==> src/rtl/spike_route_scheduler.sv <==
// Spike route scheduler: pops spiked-neuron IDs from the spike queue and presents each to the input router.
// Define ROUTE_TIMEOUT_EN to add a per-spike watchdog that abandons a spike after TimeoutLimit ROUTE cycles.
module spike_route_scheduler #(
  parameter int NEURON_WIDTH = 14,
  parameter int COUNT_WIDTH  = 16
) (
  input  logic                    Clock,
  input  logic                    Reset,
  input  logic                    Start,
  input  logic                    QueueEmpty,
  input  logic [NEURON_WIDTH-1:0] QueueData,
  output logic                    QueueRead,
  output logic                    RouteEnable,
  output logic [NEURON_WIDTH-1:0] NeuronID,
  input  logic                    RoutingComplete,
  input  logic [COUNT_WIDTH-1:0]  TimeoutLimit,
  output logic                    Busy,
  output logic                    PhaseDone,
  output logic [COUNT_WIDTH-1:0]  SpikeCount,
  output logic                    TimeoutError
);

  typedef enum logic [2:0] {
    IDLE  = 3'd0,
    POP   = 3'd1,
    LATCH = 3'd2,
    ROUTE = 3'd3,
    GAP   = 3'd4,
    DONE  = 3'd5
  } state_t;

  state_t state;
  logic   timeout_hit;

`ifdef ROUTE_TIMEOUT_EN
  logic [COUNT_WIDTH-1:0] route_cycles;

  // Fires on the ROUTE cycle whose increment would bring the count up to the limit.
  assign timeout_hit = (TimeoutLimit != {COUNT_WIDTH{1'b0}}) &&
                       ((route_cycles + COUNT_WIDTH'(1)) == TimeoutLimit);

  // Watchdog counter: cleared on the way into ROUTE, counts every ROUTE cycle.
  always_ff @(posedge Clock) begin
    if (Reset) begin
      route_cycles <= {COUNT_WIDTH{1'b0}};
    end else if (state == LATCH) begin
      route_cycles <= {COUNT_WIDTH{1'b0}};
    end else if (state == ROUTE) begin
      route_cycles <= route_cycles + COUNT_WIDTH'(1);
    end else begin
      route_cycles <= route_cycles;
    end
  end
`else
  logic unused_limit;

  assign timeout_hit  = 1'b0;
  assign unused_limit = ^TimeoutLimit;
`endif

  // Phase sequencer; all outputs are registered alongside the state.
  always_ff @(posedge Clock) begin
    if (Reset) begin
      state        <= IDLE;
      QueueRead    <= 1'b0;
      RouteEnable  <= 1'b0;
      NeuronID     <= {NEURON_WIDTH{1'b0}};
      Busy         <= 1'b0;
      PhaseDone    <= 1'b0;
      SpikeCount   <= {COUNT_WIDTH{1'b0}};
      TimeoutError <= 1'b0;
    end else begin
      QueueRead <= 1'b0;
      PhaseDone <= 1'b0;
      case (state)
        IDLE: begin
          if (Start) begin
            SpikeCount   <= {COUNT_WIDTH{1'b0}};
            TimeoutError <= 1'b0;
            Busy         <= 1'b1;
            if (QueueEmpty) begin
              state <= DONE;
            end else begin
              state     <= POP;
              QueueRead <= 1'b1;
            end
          end
        end
        POP: begin
          state <= LATCH;
        end
        // Popped data arrives one cycle after the strobe.
        LATCH: begin
          NeuronID    <= QueueData;
          RouteEnable <= 1'b1;
          state       <= ROUTE;
        end
        ROUTE: begin
          if (RoutingComplete) begin
            if (SpikeCount != {COUNT_WIDTH{1'b1}}) begin
              SpikeCount <= SpikeCount + COUNT_WIDTH'(1);
            end
            RouteEnable <= 1'b0;
            state       <= GAP;
          end else if (timeout_hit) begin
            TimeoutError <= 1'b1;
            RouteEnable  <= 1'b0;
            state        <= GAP;
          end
        end
        GAP: begin
          if (QueueEmpty) begin
            state <= DONE;
          end else begin
            state     <= POP;
            QueueRead <= 1'b1;
          end
        end
        DONE: begin
          PhaseDone <= 1'b1;
          Busy      <= 1'b0;
          state     <= IDLE;
        end
        default: begin
          state       <= IDLE;
          RouteEnable <= 1'b0;
          Busy        <= 1'b0;
        end
      endcase
    end
  end

endmodule

==> config.mk <==
export PLATFORM = asap7
export DESIGN_NAME = spike_route_scheduler
export DESIGN_NICKNAME = d
export VERILOG_FILES = /design/src/rtl/spike_route_scheduler.sv
export SDC_FILE = /design/constraint.sdc
export NUM_CORES = 1
export LEC_CHECK = 0
export BUFFER_PORTS_ARGS = -buffer_cell BUFx2_ASAP7_75t_R
export CAP_MARGIN = 15
export CORE_MARGIN = 2
export CORE_UTILIZATION = 35
export CORNER = BC
export DETAILED_ROUTE_END_ITERATION = 7
export PLACE_DENSITY = 0.7
export SETUP_SLACK_MARGIN = 15.0
export SLEW_MARGIN = 10
export SYNTH_ARGS = -nofsm -noshare
export SYNTH_HDL_FRONTEND = slang
export SYNTH_SLANG_ARGS = --single-unit
==> constraint.sdc <==
# times in ps, capacitances in fF
create_clock -name Clock -period 435 [get_ports Clock]
set_input_delay 108.75 -clock Clock [delete_from_list [all_inputs] [get_ports Clock]]
set_output_delay 108.75 -clock Clock [all_outputs]
set_load 1 [all_outputs]
==> asap7_excerpts/config.mk <==
# Excerpt of asap7/config.mk
# The design's config.mk overrides what is set with ?=.
export DONT_USE_CELLS          = *x1p*_ASAP7* *xp*_ASAP7*
export DONT_USE_CELLS          += SDF* ICG*
export MIN_ROUTING_LAYER       ?= M2
export MIN_CLK_ROUTING_LAYER   ?= M4
export MAX_ROUTING_LAYER       ?= M7
==> asap7_excerpts/tech.lef <==
# Excerpt of asap7/lef/asap7_tech_1x_201209.lef
LAYER M2
  TYPE ROUTING ;
  DIRECTION HORIZONTAL ;
  WIDTH 0.018 ;
  PITCH 0.045 0.036 ;
END M2
LAYER M3
  TYPE ROUTING ;
  DIRECTION VERTICAL ;
  PITCH 0.036 ;
  WIDTH 0.018 ;
END M3
LAYER M4
  TYPE ROUTING ;
  DIRECTION HORIZONTAL ;
  PITCH 0.048 ;
  WIDTH 0.024 ;
END M4
LAYER M5
  TYPE ROUTING ;
  DIRECTION VERTICAL ;
  PITCH 0.048 ;
  WIDTH 0.024 ;
END M5
LAYER M6
  TYPE ROUTING ;
  DIRECTION HORIZONTAL ;
  PITCH 0.064 ;
  WIDTH 0.032 ;
END M6
LAYER M7
  TYPE ROUTING ;
  DIRECTION VERTICAL ;
  PITCH 0.064 ;
  WIDTH 0.032 ;
  TYPE ROUTING ;
  DIRECTION VERTICAL ;
END M7
# Excerpt of asap7/lef/asap7sc7p5t_28_R_1x_220121a.lef
SITE asap7sc7p5t
  CLASS CORE ;
  SIZE 0.054 BY 0.270 ;
END asap7sc7p5t
==> asap7_excerpts/setRC.tcl <==
# Excerpt of asap7/setRC.tcl
# Resistance in kohm and capacitance in fF, per um of wire. Final timing uses extracted values instead.
set_layer_rc -layer M2 -resistance 4.62311E-02 -capacitance 1.84542E-01
set_layer_rc -layer M3 -resistance 3.63251E-02 -capacitance 1.53955E-01
set_layer_rc -layer M4 -resistance 2.03083E-02 -capacitance 1.89434E-01
set_layer_rc -layer M5 -resistance 1.93005E-02 -capacitance 1.71593E-01
set_layer_rc -layer M6 -resistance 1.18619E-02 -capacitance 1.76146E-01
set_layer_rc -layer M7 -resistance 1.25311E-02 -capacitance 1.47030E-01
set_wire_rc -signal -resistance 3.23151E-02 -capacitance 1.73323E-01
set_wire_rc -clock -resistance 5.13971E-02 -capacitance 1.44549E-01
==> asap7_excerpts/cells.lib <==
/* Parts of the Liberty data used for synthesis and timing (excerpt, values as in the source).
   Cells: for some kinds of gate, the type with the most total area after synthesis of the first
   run. Some cells of the worst setup path after layout of the first run are included. Some of that
   path's arcs have their delay table, with only the index points near the path's slews and loads.
   Units and nominal conditions, the same in each file, are given once. Other cells, attributes and
   tables are omitted. */
/* asap7/lib/NLDM/asap7sc7p5t_INVBUF_RVT_FF_nldm_220122.lib.gz */
library (asap7sc7p5t_INVBUF_RVT_FF_nldm_211120) {
  delay_model : table_lookup;
  capacitive_load_unit (1,ff);
  leakage_power_unit : "1pW";
  time_unit : "1ps";
  voltage_unit : "1V";
  nom_temperature : 0;
  nom_voltage : 0.77;
  operating_conditions (PVT_0P77V_0C) {
    process : 1;
    temperature : 0;
    voltage : 0.77;
  }
  lu_table_template (delay_template_7x7_x1) {
    variable_1 : input_net_transition;
    variable_2 : total_output_net_capacitance;
  }
  cell (BUFx2_ASAP7_75t_R) {
    area : 0.0729;
    pin (Y) {
      direction : output;
      function : "A";
      max_capacitance : 92.16;
      timing () {
        related_pin : "A";
        timing_sense : positive_unate;
        timing_type : combinational;
        cell_rise (delay_template_7x7_x1) {
          index_1 ("10, 20, 40");
          index_2 ("1.44, 2.88, 5.76");
          values ( \
            "14.375, 16.6819, 20.7855", \
            "17.1077, 19.4002, 23.4934", \
            "20.8177, 23.184, 27.2907" \
          );
        }
      }
    }
    pin (A) {
      direction : input;
      capacitance : 0.577042;
      rise_capacitance : 0.577042;
      fall_capacitance : 0.576706;
    }
  }
  cell (INVx1_ASAP7_75t_R) {
    area : 0.04374;
    leakage_power () {
      value : 32.6162;
    }
    pin (Y) {
      direction : output;
      function : "!A";
      max_capacitance : 46.08;
      timing () {
        related_pin : "A";
        timing_sense : negative_unate;
        timing_type : combinational;
        cell_rise (delay_template_7x7_x1) {
          index_1 ("10, 20, 40, 80");
          index_2 ("1.44, 2.88");
          values ( \
            "8.77241, 12.5882", \
            "11.5546, 16.0743", \
            "15.3862, 21.4407", \
            "20.7902, 28.861" \
          );
        }
      }
    }
    pin (A) {
      direction : input;
      capacitance : 0.683716;
      rise_capacitance : 0.683678;
      fall_capacitance : 0.683716;
    }
  }
}
/* asap7/lib/NLDM/asap7sc7p5t_OA_RVT_FF_nldm_211120.lib.gz */
library (asap7sc7p5t_OA_RVT_FF_nldm_211120) {
  cell (OA211x2_ASAP7_75t_R) {
    area : 0.11664;
    leakage_power () {
      value : 109.87;
    }
    pin (Y) {
      direction : output;
      function : "(A1 * B * C) + (A2 * B * C)";
      max_capacitance : 92.16;
    }
    pin (A1) {
      direction : input;
      capacitance : 0.541166;
      rise_capacitance : 0.536639;
      fall_capacitance : 0.541166;
    }
    pin (A2) {
      direction : input;
      capacitance : 0.570419;
      rise_capacitance : 0.570067;
      fall_capacitance : 0.570419;
    }
    pin (B) {
      direction : input;
      capacitance : 0.437017;
      rise_capacitance : 0.437017;
      fall_capacitance : 0.430291;
    }
    pin (C) {
      direction : input;
      capacitance : 0.447261;
      rise_capacitance : 0.447261;
      fall_capacitance : 0.439142;
    }
  }
}
/* asap7/lib/NLDM/asap7sc7p5t_SIMPLE_RVT_FF_nldm_211120.lib.gz */
library (asap7sc7p5t_SIMPLE_RVT_FF_nldm_250407) {
  cell (AND3x1_ASAP7_75t_R) {
    area : 0.08748;
    cell_leakage_power : 64.4823;
    leakage_power () {
      value : 64.4823;
    }
    pin (Y) {
      direction : output;
      function : "(A * B * C)";
      max_capacitance : 46.08;
    }
    pin (A) {
      direction : input;
      capacitance : 0.653322;
      rise_capacitance : 0.652422;
      fall_capacitance : 0.653322;
    }
    pin (B) {
      direction : input;
      capacitance : 0.612447;
      rise_capacitance : 0.612447;
      fall_capacitance : 0.601276;
    }
    pin (C) {
      direction : input;
      capacitance : 0.645417;
      rise_capacitance : 0.645417;
      fall_capacitance : 0.633478;
    }
  }
  cell (NAND2x1_ASAP7_75t_R) {
    area : 0.08748;
    cell_leakage_power : 73.0228;
    leakage_power () {
      value : 73.0228;
    }
    pin (Y) {
      direction : output;
      function : "(!A) + (!B)";
      max_capacitance : 46.08;
    }
    pin (A) {
      direction : input;
      capacitance : 1.07898;
      rise_capacitance : 1.07898;
      fall_capacitance : 1.04531;
    }
    pin (B) {
      direction : input;
      capacitance : 1.08055;
      rise_capacitance : 1.07894;
      fall_capacitance : 1.08055;
    }
  }
}
/* asap7/lib/NLDM/asap7sc7p5t_SEQ_RVT_FF_nldm_220123.lib */
library (asap7sc7p5t_SEQ_RVT_FF_nldm_220123) {
  lu_table_template (delay_template_7x7) {
    variable_1 : input_net_transition;
    variable_2 : total_output_net_capacitance;
  }
  cell (DFFHQNx1_ASAP7_75t_R) {
    area : 0.2916;
    leakage_power () {
      value : 150.698;
    }
    pin (QN) {
      direction : output;
      function : "IQN";
      max_capacitance : 46.08;
      timing () {
        related_pin : "CLK";
        timing_sense : non_unate;
        timing_type : rising_edge;
        cell_fall (delay_template_7x7) {
          index_1 ("10, 20, 40, 80");
          index_2 ("1.44, 2.88, 5.76");
          values ( \
            "37.3171, 43.095, 51.954", \
            "40.0331, 45.8049, 54.6668", \
            "43.9543, 49.7248, 58.5865", \
            "49.1282, 54.8955, 63.7651" \
          );
        }
      }
    }
    pin (CLK) {
      direction : input;
      capacitance : 0.52201;
      rise_capacitance : 0.517449;
      fall_capacitance : 0.52201;
    }
    pin (D) {
      direction : input;
      capacitance : 0.62135;
      rise_capacitance : 0.62135;
      fall_capacitance : 0.619256;
    }
    ff (IQN,IQNN) {
      clocked_on : "CLK";
      next_state : "!D";
    }
  }
}
After elaboration in Yosys (flattened, before gate mapping)
Cells that the tools add are included.
{ "totals": {"ff_bits": 37, "inputBits": 35, "output_inout_bits": 35, "word_cells": 43} }
{ "op_classes": {"addsub": 1, "n_eq_ne": 9, "mux": 16, "n_bitwise": 2, "reduce_logical": 8} }
{ "op_table": {"columns": ["op", "n"], "rows": [
  ["$mux W16", 3],
  ["$pmux W16 S2", 1],
  ["$add A16 B1 Y16 const B", 1],
  ["$ne A16 B16 Y1 const B", 1],
  ["$pmux W3 S5", 1],
  ["$mux W3", 3],
  ["$reduce_or A4 Y1", 2],
  ["$eq A3 B2 Y1 const B", 2],
  ["$eq A3 B3 Y1 const B", 2],
  ["$ne A2 B2 Y1 const B", 3],
  ["$reduce_and A2 Y1", 3],
  ["$mux W1", 5],
  ["$pmux W1 S2", 2],
  ["$reduce_and A4 Y1", 1],
  ["$eq A3 B1 Y1 const B", 1],
  ["$logic_not A3 Y1", 1],
  ["$pmux W1 S3", 1],
  ["$not A1 Y1", 2],
  ["$reduce_bool A2 Y1", 1]
]} }

Longest topological paths before layout
Gate-level depths: netlist of the first run.
{ "logic_depth": {"ltp_word": 4, "depth_mapped": 7, "depth_no_buf": 5} }

Worst setup path before layout of the first run
Ideal clock, no wire load.
{ "synth_path": {"kind": "input to register", "from": "in RoutingComplete", "to": "reg SpikeCount[10]", "setup_time_ps": 10.1, "t_arrival_ps": 204.2, "required_time_ps": 424.9, "slack_ps": 220.7, "cell_stages": 5, "n_path_buf": 1, "path_cell_list": "AOI22x1 -> AO211x2 -> BUFx6f -> AOI21x1 -> AO33x2"} }
{ "synth_via": {"elab_chain_cells": 2} }
{ "synth_rtl": {"columns": ["element", "line", "text"], "rows": [
  ["start: declaration", "15", "input logic RoutingComplete,"],
  ["$ne A2 B2 Y1 (no line)", null, null],
  ["$reduce_and A4 Y1 (no line)", null, null],
  ["end signal: assignment", "70", "SpikeCount <= {COUNT_WIDTH{1'b0}};"],
  ["end signal: assignment", "78", "SpikeCount <= {COUNT_WIDTH{1'b0}};"],
  ["end signal: assignment", "101", "SpikeCount <= SpikeCount + COUNT_WIDTH'(1);"],
  ["end: declaration", "19", "output logic [COUNT_WIDTH-1:0] SpikeCount,"]
]} }
No other way between the ends.
A chain may end at the register's enable or synchronous reset.

Final worst setup path of the first run
{ "layout_path": {"from": "reg SpikeCount[5]", "to": "out SpikeCount[5]"} }
No word-level cell between the ends.

Use of the excerpt's cells after synthesis of the first run
{ "synth_cells_by_type": {"columns": ["cell", "n", "area_um2"], "rows": [
  ["DFFHQNx1", 37, 10.789],
  ["OA211x2", 18, 2.100],
  ["INVx1", 45, 1.968],
  ["NAND2x1", 16, 1.400],
  ["AND3x1", 11, 0.962],
  ["BUFx2", 9, 0.656],
  ["types not in the excerpt (29)", 79, 8.617],
  ["all cells", 215, 26.492]
]} }

Slew, load and delay along the final worst setup path of the first run
Loads are pin plus wire capacitance. Wire resistance can move a delay away from a plain table lookup.
{ "layout_launch": {"kind": "register to output", "launch_clock_arrival_ps": 39.3} }
{ "layout_path_arcs": {"columns": ["cell", "pins", "edges", "wire_delay_in_ps", "input_transition_ps", "fanout", "load_fF", "arc_delay_ps", "out_arrival_ps"], "rows": [
  ["DFFHQNx1", "CLK->QN", "rise->fall", 0.0, 27.9, 7, 5.43, 54.9, 94.3],
  ["INVx1", "A->Y", "fall->rise", 0.4, 38.2, 3, 2.16, 17.9, 112.6],
  ["BUFx2", "A->Y", "rise->rise", 0.1, 22.5, 1, 1.44, 17.5, 130.2]
]} }
{ "layout_path_end": {"t_arrival_ps": 130.4, "required_time_ps": 326.2, "slack_ps": 195.8} }

==> results of run 1 <==
synthesized netlist by cell type, drive strengths merged:
cell | count | share of area
INV | 45 | 0.074
DFFHQN | 37 | 0.41
OA211 | 18 | 0.079
NAND2 | 16 | 0.053
BUF | 13 | 0.042
AND3 | 11 | 0.036
AO21 | 10 | 0.033
AO32 | 9 | 0.040
OR2 | 7 | 0.025
OR3 | 7 | 0.024
AND2 | 6 | 0.020
OAI21 | 5 | 0.022
OR4 | 5 | 0.020
NOR2 | 4 | 0.015
OR5 | 4 | 0.018
AO33 | 3 | 0.017
OA21 | 3 | 0.012
AND4 | 2 | 0.0077
AOI21 | 2 | 0.0088
AO211 | 1 | 0.0088
AO22 | 1 | 0.0050
AOI211 | 1 | 0.0066
AOI22 | 1 | 0.0055
NOR3 | 1 | 0.0061
OAI22 | 1 | 0.0055
TIELO | 1 | 0.0017
XNOR2 | 1 | 0.0066
sequential cells by signal, summed over array words and instances (netlist names):
signal and cells:
SpikeCount 16, NeuronID 14, PhaseDone 1, RouteEnable 1
QueueRead 1, Busy 1, state 3
kinds of logic (layout without fill, tap and decap cells):
family                    count (synthesis)  count (layout)  share of synthesized area
and+or+nand+nor                          63              63                      0.225
DFF                                      37              37                      0.407
other                                     1               1                    0.00165
AOI/OAI and AO/OA                        55              55                      0.243
xor gates and xnor gates                  1               1                    0.00660
buffers and inverters                    58             106                      0.117
cell type report:
class	instances	area [sq um]
tie	1	0.0437
tap	62	1.81
fill	382	40.0
inverter	45	1.97
sequential	37	10.8
multi-input combinational	119	12.6
timing repair buffer	53	3.88
clock buffer	8	1.27
stage by stage:
step	power [mW]	cells	setup WS, ps	hold slack, ps
2_1_floorplan	0.196	215	221	46.1
3_3_place_gp	0.208	317	173	46.7
3_5_place_dp	0.209	317	171	47.1
4_1_cts	0.329	325	194	48.2
5_1_grt	0.337	325	188	51.0
6_report	0.327	325	196	48.1
metal layers:
layer / wire length, um / GRT usage
M3: 251 / 0.0773
M2: 248 / 0.0981
M5: 19 / 0.0139
M6: 0 / 0
M4: 66 / 0.0228
M7: 0 / 0
power by group through the flow:
stage / Sequential [mW] / Clock [mW] / Combinational, mW
finish: 0.147 / 0.124 / 0.0559
floorplan: 0.149 / 0 / 0.0464
global route: 0.148 / 0.130 / 0.0590
CTS: 0.147 / 0.125 / 0.0566
detailed placement: 0.153 / 0 / 0.0564
global placement: 0.152 / 0 / 0.0560
worst max-delay path, stage by stage, from the launching register on:
cell and delay (ps):
DFFHQNx1 55, INVx1 18, BUFx2 18
path summary, 6_finish.rpt:
check | cells past startpoint | end | slack (ps) | startpoint
setup / recovery | 2 | SpikeCount[5] | 196 | SpikeCount[5]
hold / removal | 2 | SpikeCount[15] | 48 | SpikeCount[15]
setup reg to reg | 4 | NeuronID[11] | 200 | state[2]
hold reg to reg | 2 | SpikeCount[15] | 48 | SpikeCount[15]
==> results.json, run 1 <==
{
  "status": "finished, final reports clean",
  "slew_violations": 0,
  "tritoncts": "done",
  "p_int_uw": 246,
  "htree_levels": 2,
  "cts_resized": 0,
  "synth_nets": 250,
  "finalNetCount": 297,
  "wl_um": 586,
  "fmax_ghz": 4.18,
  "power_switching_uw": 81.0,
  "finalHoldViolCount": 0,
  "cts_setup_buffers": 0,
  "comb_power_share": 0.171,
  "clock-sinks": 37,
  "power.density_nw_per_um2": 10100,
  "slew_headroom": 0.459,
  "grt.overflow.total": 0,
  "clock_path_buffers": 2,
  "netlist_area_sq_um": 26.5,
  "detail_route.wl_per_cell_um": 1.80,
  "area_growth_pct": 22.0,
  "die_w_um": 12.7,
  "dieHeight_um": 12.7,
  "numCtsBuffers": 5,
  "row_count": 31,
  "postLayoutCoreUtil": 0.447,
  "drive_gt1_frac": 0.395,
  "cap_viol_max_count": 0,
  "cts_root_buf": "BUFx2",
  "dp_hpwl_um": 447,
  "p_leak_nw": 19.5,
  "finalSetupViolations": 0,
  "vias_per_cell": 6.17,
  "startpoint_type": "register",
  "ant_nets": 0,
  "p_clk_frac": 0.379,
  "tightest_slew_ps": 173,
  "drt_iter0_drc": 68,
  "synth_seq_cells": 37,
  "core_sq_um": 72.3,
  "final_common_cell": "BUFx2",
  "postSynthCellCount": 215,
  "critical_path_class": "register to output port",
  "globalplace.congestion": 0.500,
  "placed_area_sq_um": 31.1,
  "cp_data_arrival_time_ps": 130,
  "design_area_sq_um": 32.3,
  "port-buffer-count": 52,
  "drc_errors": 0,
  "period_minus_slack_ps": 239,
  "crit_path_max_fanout": 7,
  "power_frac_seq": 0.450,
  "ys_types": 35,
  "vias": 2006,
  "initial_utilization": 0.366,
  "grt_pass1_vias": 1856,
  "end_kind": "output port",
  "fin_crit_sh": 0.550,
  "pin_count": 70,
  "insertion_delay_ps": 39,
  "rsz0062_at_grt": "no",
  "final_cell_mix": "BUFx2, INVx1, DFFHQNx1",
  "yosysSeqAreaShare": 0.407,
  "cp.required_ps": 326,
  "setup_tns_ps": 0,
  "ys.warnings.count": 1,
  "syn_area_per_cell_sq_um": 0.123,
  "min_path_type": "register to register",
  "dieArea_sq_um": 161,
  "grt_start_max_net_pins": 29,
  "finClkSkew_ps": 2.91,
  "peakVddDrop_uv": 2950,
  "path_clk_slew_ps": 28,
  "first_pass_iters": 3,
  "grt_usage": 0.0433,
  "cts-hold-fix-buffers": 0,
  "diodes": 0,
  "grt_pass1_wl_um": 908,
  "netSwitchingFraction": 0.247
}
No activity file was read; power rests on OpenSTA's default activity.
==> inputs of run 2 (changes only) <==
--- a/config.mk
+++ b/config.mk
@@ -5,6 +5,7 @@
 export SDC_FILE = /design/constraint.sdc
 export NUM_CORES = 1
 export LEC_CHECK = 0
+export ABC_AREA = 1
 export BUFFER_PORTS_ARGS = -buffer_cell BUFx2_ASAP7_75t_R
 export CAP_MARGIN = 15
 export CORE_MARGIN = 2
==> constraint.sdc (replaced) <==
# times in ps, capacitances in fF
create_clock -name Clock -period 198 [get_ports Clock]
set_input_delay 49.5 -clock Clock [delete_from_list [all_inputs] [get_ports Clock]]
set_output_delay 49.5 -clock Clock [all_outputs]
set_load 1 [all_outputs]
==> run 2 against run 1 <==
  * Synthesized cell count is 28% higher
  * Register-to-register slack worse by 190 ps
  * Worst setup slack worse by 190 ps
  * Final area is 37% higher
  * Sequential power grew to 2.6 times the previous value
  * Hold slack worse by 28 ps
  * Clock skew is 1.7 ps higher
  * Total power grew to 3.0 times the previous value
  * Clock-buffer cell count is 2 lower
  * Area after synthesis is 24% higher
  * Wire length is 23% higher
  * Critical path type is now register to register
  * Critical endpoint is now SpikeCount[3]
  * Largest power group is now combinational logic
==> results.json, run 2 <==
{
  "final_cell_mix": "BUFx2, BUFx3, NOR2x1",
  "worst-r2r-setup-slack_ps": 10,
  "whs_ps": 20.3,
  "vias": 2495,
  "synth.most_common_cell": "NOR2x1",
  "vias_per_cell": 5.59,
  "final_common_cell": "BUFx2",
  "yosys-top-cells-area": "DFFHQNx1, NOR2x1, OA21x2",
  "drive_gt1_frac": 0.540,
  "numCtsBuffers": 5,
  "startpoint_type": "register",
  "ys.flop_type": "DFFHQNx1",
  "dieHeight_um": 13.7,
  "cp.required_ps": 228,
  "critical_path_class": "register to register",
  "rsz0062_at_grt": "yes",
  "cpMostUsedCell": "BUFx6f",
  "tightest_slew_ps": 45.0,
  "slew_headroom": 0.859,
  "first_pass_iters": 2,
  "drc_errors": 0,
  "largestRegisters": "SpikeCount x16, NeuronID x14, state x3",
  "ant_nets": 0,
  "finalNetCount": 410,
  "area_growth_pct": 34.0,
  "htree_levels": 2,
  "tritoncts": "done",
  "slew_violations": 0,
  "post-place-cells": 412,
  "grt_pass1_wl_mm": 1.16,
  "finalSetupViolations": 0,
  "largest_reg_flops": 16,
  "finalHoldViolCount": 0,
  "placed_area_sq_um": 40.2,
  "async_reset_ff_frac": 0,
  "r2r-end": "SpikeCount[3]",
  "cp_data_arrival_time_ps": 218,
  "syn_area_per_cell_sq_um": 0.120,
  "cap_viol_max_count": 0,
  "cpPeakStageDelay_ps": 53,
  "port-buffer-count": 52,
  "min_to": "NeuronID[4]",
  "cts_root_buf": "BUFx2",
  "fin_cells": 446,
  "setup_tns_ps": 0,
  "period_minus_slack_ps": 188,
  "postSynthCellCount": 275,
  "detail_route.wl_per_cell_um": 1.61,
  "ys_top_cells_by_count": "NOR2x1, INVx1, DFFHQNx1",
  "hold_path_depth": 2,
  "grt_usage": 0.0461,
  "fin_crit_sh": 0.951,
  "cts-hold-fix-buffers": 0,
  "synth_top_area_cell": "DFFHQNx1",
  "diodes": 0,
  "netlist_area_sq_um": 33.0,
  "min_path_type": "input pin to register",
  "dp_hpwl_um": 557,
  "peakVddDrop_uv": 6320,
  "clock-sinks": 37,
  "timing.critical_path.cells": "BUFx6f > OR4x1 > INVx2 > NOR2x1 > OAI21x1 > BUFx6f > NAND2x2 > AOI21x1",
  "end_kind": "register",
  "status": "finished, final reports clean",
  "path_clk_slew_ps": 31,
  "critPathSlowestCell": "DFFHQNx2",
  "design_area_sq_um": 44.2,
  "pin_count": 70,
  "drt_iter0_drc": 36,
  "dieArea_sq_um": 188,
  "fmax_ghz": 5.31,
  "grt_start_max_net_pins": 29,
  "yosysTopAreaCellShare": 0.327,
  "ys.warnings.count": 1,
  "wl_um": 720,
  "crit_path_max_fanout": 7,
  "grt_pass1_vias": 2459,
  "p_leak_nw": 30.6,
  "finClkSkew_ps": 4.60,
  "globalplace.congestion": 0.538,
  "power.density_nw_per_um2": 22400,
  "top_register": "SpikeCount",
  "postLayoutCoreUtil": 0.486,
  "core_sq_um": 90.8,
  "initial_utilization": 0.363,
  "row_count": 35,
  "clock_path_buffers": 2,
  "worstReg2RegStart": "state[1]",
  "ff2ff_path_depth": 8,
  "grt.overflow.total": 0,
  "die_w_um": 13.7,
  "yosysSeqAreaShare": 0.327,
  "synth_nets": 310,
  "synth_seq_cells": 37,
  "min_from": "QueueData[4]",
  "insertion_delay_ps": 41,
  "ys_types": 24
}
[run 2: cell count changes in the layout (fill, tap and decap cells not counted), moves of 7 or more]
cell	delta
AO32x1	-8
INVx1	-15
OA21x2	+31
OAI21x1	+7
AOI21x1	+17
OA211x2	-16
BUFx6f	+8
NOR2x1	+36
NAND2x2	+13
INVx2	+11
BUFx3	+43
[run 2: worst max-delay path, delay by kind of cell, from the launching register on]
family,cells,cell delay (ps)
AND/OR/NAND/NOR,3,49
buffers and inverters,3,50
AO/OA/AOI/OAI,2,22
flip-flops,1,53
[run 2: layout make-up]
type                            count  area [sq um]
Fill cell                         502          46.7
Multi-Input combinational cell    181          19.5
Sequential cell                    37          10.8
Timing Repair Buffer              103          8.78
Inverter                           46          2.33
Tap cell                           70          2.04
Clock buffer                        6         0.437
Clock inverter                      2         0.175
Tie cell                            1        0.0437
[run 2: layer usage]
| metal | up-vias | wire [um] | share of wire | GRT usage |
|---|---|---|---|---|
| M7 | - | 0 | 0 | 0 |
| M6 | 0 | 0 | 0 | 0 |
| M5 | 0 | 14 | 0.019 | 0.0101 |
| M4 | 21 | 90 | 0.13 | 0.0332 |
| M3 | 119 | 336 | 0.47 | 0.0880 |
| M2 | 1291 | 279 | 0.39 | 0.0939 |
| M1 | 1064 | - | - | - |
[run 2: report_power, final]
group	internal (mW)	total, mW	switching [mW]
registers	0.352	0.376	0.0237
logic	0.216	0.459	0.244
clock network	0.0480	0.154	0.106
[run 2: stage by stage]
step	worst slack, ps	power (mW)
2_1_floorplan	0.312	0.694
3_3_place_gp	2.88	0.794
3_5_place_dp	0.815	0.797
4_1_cts	8.49	0.979
5_1_grt	3.74	1.02
6_report	9.68	0.990
[run 2: how the worst max path moves through the flow]
stage | cells past startpoint | slack [ps] | start | to
after global routing | 8 | 4 | state[1] | SpikeCount[3]
after global placement | 8 | 3 | state[1] | SpikeCount[13]
after floorplan | 8 | 0.3 | state[2] | SpikeCount[11]
after CTS | 8 | 8 | state[1] | SpikeCount[3]
after detailed placement | 8 | 0.8 | state[1] | SpikeCount[14]
final | 8 | 10 | state[1] | SpikeCount[3]
[run 2: timing repair]
action,4_1_cts,5_1_grt
pin swaps,14,10
gates cloned,1,0
endpoints found under the setup margin,25,24
gates resized for setup,16,21
setup buffers,16,9
[run 2: cell families (layout without fill, tap and decap cells)]
logic type                count (synthesis)  after routing  share of synthesized area
DFF                                      37             37                      0.327
buffers and inverters                    56            157                     0.0956
AOI/OAI and AO/OA                        76             76                      0.246
and+or+nand+nor                          99             99                      0.300
xor gates and xnor gates                  6              6                     0.0292
other                                     1              1                    0.00133
==> inputs of run 3 (changes only) <==
--- a/config.mk
+++ b/config.mk
@@ -12,6 +12,7 @@
 export CORE_UTILIZATION = 35
 export CORNER = BC
 export DETAILED_ROUTE_END_ITERATION = 7
+export GPL_TIMING_DRIVEN = 0
 export PLACE_DENSITY = 0.7
 export SETUP_SLACK_MARGIN = 15.0
 export SLEW_MARGIN = 10
==> run 3 against run 2 <==
  * Clock power is essentially flat
  * Sequential share of layout area grew 0.56 points
  * Highest routed layer unchanged
  * Worst setup slack gained 1.8 ps
  * Wire length unchanged
  * Global-route usage rose by 0.094 points
  * Combinational power decreased by 3%
  * Die area stayed put
  * First-iteration DRC count is 31% lower
  * Final cell count decreased by 1.6%
  * Sequential cell count stayed put
  * Maximum frequency grew 0.97%
  * Hold slack improved by 1.4 ps
==> results.json, run 3 (synthesized netlist as in run 2, its figures left out) <==
{
  "p_leak_nw": 29.7,
  "design_area_sq_um": 43.4,
  "whs_ps": 21.7,
  "ant_nets": 0,
  "crit_path_max_fanout": 5,
  "end_kind": "register",
  "startpoint_type": "register",
  "grt_pass1_wl_mm": 1.18,
  "placed_area_sq_um": 38.7,
  "path_clk_slew_ps": 28,
  "crit_start": "state[2]",
  "rsz0062_at_grt": "yes",
  "numCtsBuffers": 5,
  "pin_count": 70,
  "grt_use_m3": 0.0848,
  "cts_root_buf": "BUFx2",
  "min_path_type": "input pin to register",
  "area_growth_pct": 31.6,
  "min_from": "QueueData[12]",
  "finalSetupViolations": 0,
  "grt_use_m2": 0.102,
  "drt_iter0_drc": 25,
  "status": "finished, final reports clean",
  "core_sq_um": 90.8,
  "dieHeight_um": 13.7,
  "setup_tns_ps": 0,
  "grt_usage": 0.0470,
  "cts-hold-fix-buffers": 0,
  "grt_pass1_vias": 2429,
  "globalplace.congestion": 0.555,
  "grt.overflow.total": 0,
  "grt_start_max_net_pins": 12,
  "clock-sinks": 37,
  "fin_cells": 439,
  "top_usage_layer": "M2",
  "slew_headroom": 0.832,
  "vias_per_cell": 5.68,
  "power.density_nw_per_um2": 22700,
  "htree_levels": 2,
  "period_minus_slack_ps": 187,
  "cp_data_arrival_time_ps": 214,
  "use_m4": 0.0332,
  "insertion_delay_ps": 40,
  "final_cell_mix": "BUFx2, NOR2x1, INVx1",
  "drc_errors": 0,
  "wl_um": 720,
  "slew_violations": 0,
  "cap_viol_max_count": 0,
  "detail_route.wl_per_cell_um": 1.64,
  "tritoncts": "done",
  "first_pass_iters": 4,
  "tightest_slew_ps": 53.7,
  "clock_path_buffers": 2,
  "dp_hpwl_um": 545,
  "cp.required_ps": 225,
  "vias": 2493,
  "drive_gt1_frac": 0.518,
  "largestRegisters": "SpikeCount x16, NeuronID x14, state x3",
  "port-buffer-count": 51,
  "fin_crit_sh": 0.942,
  "final_common_cell": "BUFx2",
  "finClkSkew_ps": 3.93,
  "fill_cells": 467,
  "dp_slack_ps": -15.4,
  "top_register": "SpikeCount",
  "fin_ws_ps": 11.5,
  "post-place-cells": 396,
  "die_w_um": 13.7,
  "dieArea_sq_um": 188,
  "initial_utilization": 0.363,
  "worstReg2RegStart": "state[2]",
  "finalHoldViolCount": 0,
  "fmax_ghz": 5.36,
  "largest_reg_flops": 16,
  "critical_path_class": "register to register",
  "diodes": 0,
  "finalNetCount": 403,
  "peakVddDrop_uv": 5810,
  "row_count": 35
}
run 3: final cells by class:
cell class	instances	area, sq um	share of cell area
plain buffers	10	1.11	0.0256
clock buffers	7	0.554	0.0128
clock inverters	1	0.0729	0.00168
inverters	46	2.23	0.0514
multi-input cells	181	19.4	0.448
flip-flops and latches	37	10.9	0.251
well taps	70	2.04	0.0471
tie cells	1	0.0437	0.00101
repair buffers	86	6.98	0.161
run 3: layer usage:
metal	wire (um)	share of wire	up-vias
M1	-	-	1050
M2	274	0.38	1294
M3	328	0.46	126
M4	101	0.14	23
M5	16	0.022	0
M6	0	0	0
M7	0	0	-
run 3: power by group:
group          internal, mW  switching [mW]  total, mW
Combinational         0.213           0.233      0.445
Clock                0.0555          0.0990      0.155
Sequential            0.353          0.0319      0.385
Total                 0.621           0.364      0.985
run 3: path summary, 6_finish.rpt:
path | slack, ps | endpoint | cells past startpoint
worst max-delay path | 11 | SpikeCount[2] | 9
worst min-delay path | 22 | NeuronID[12] | 2
worst max register to register | 11 | SpikeCount[2] | 9
worst min register to register | 54 | Busy | 2
run 3: what timing repair did:
| item | 4_1_cts | 5_1_grt |
|---|---|---|
| setup endpoints to repair | 21 | 22 |
| setup buffers | 20 | 14 |
| pin swaps | 7 | 8 |
| cloned | 1 | 0 |
| resized for setup | 18 | 11 |
run 3: through the flow:
stage / util / power [mW]
6_report: 0.477 / 0.985
3_5_place_dp: 0.426 / 0.773
2_1_floorplan: - / 0.694
4_1_cts: 0.460 / 0.966
3_3_place_gp: 0.426 / 0.771
5_1_grt: 0.477 / 1.02
run 3: worst max-delay path, cell delays in order (launching register included):
cell and delay [ps]:
DFFHQNx2 50, BUFx6f 17, AND3x1 13, BUFx6f 15
INVx5 7, OAI21x1 8, OAI21x1 21, BUFx12 27
NAND2x2 7, AOI21x1 8
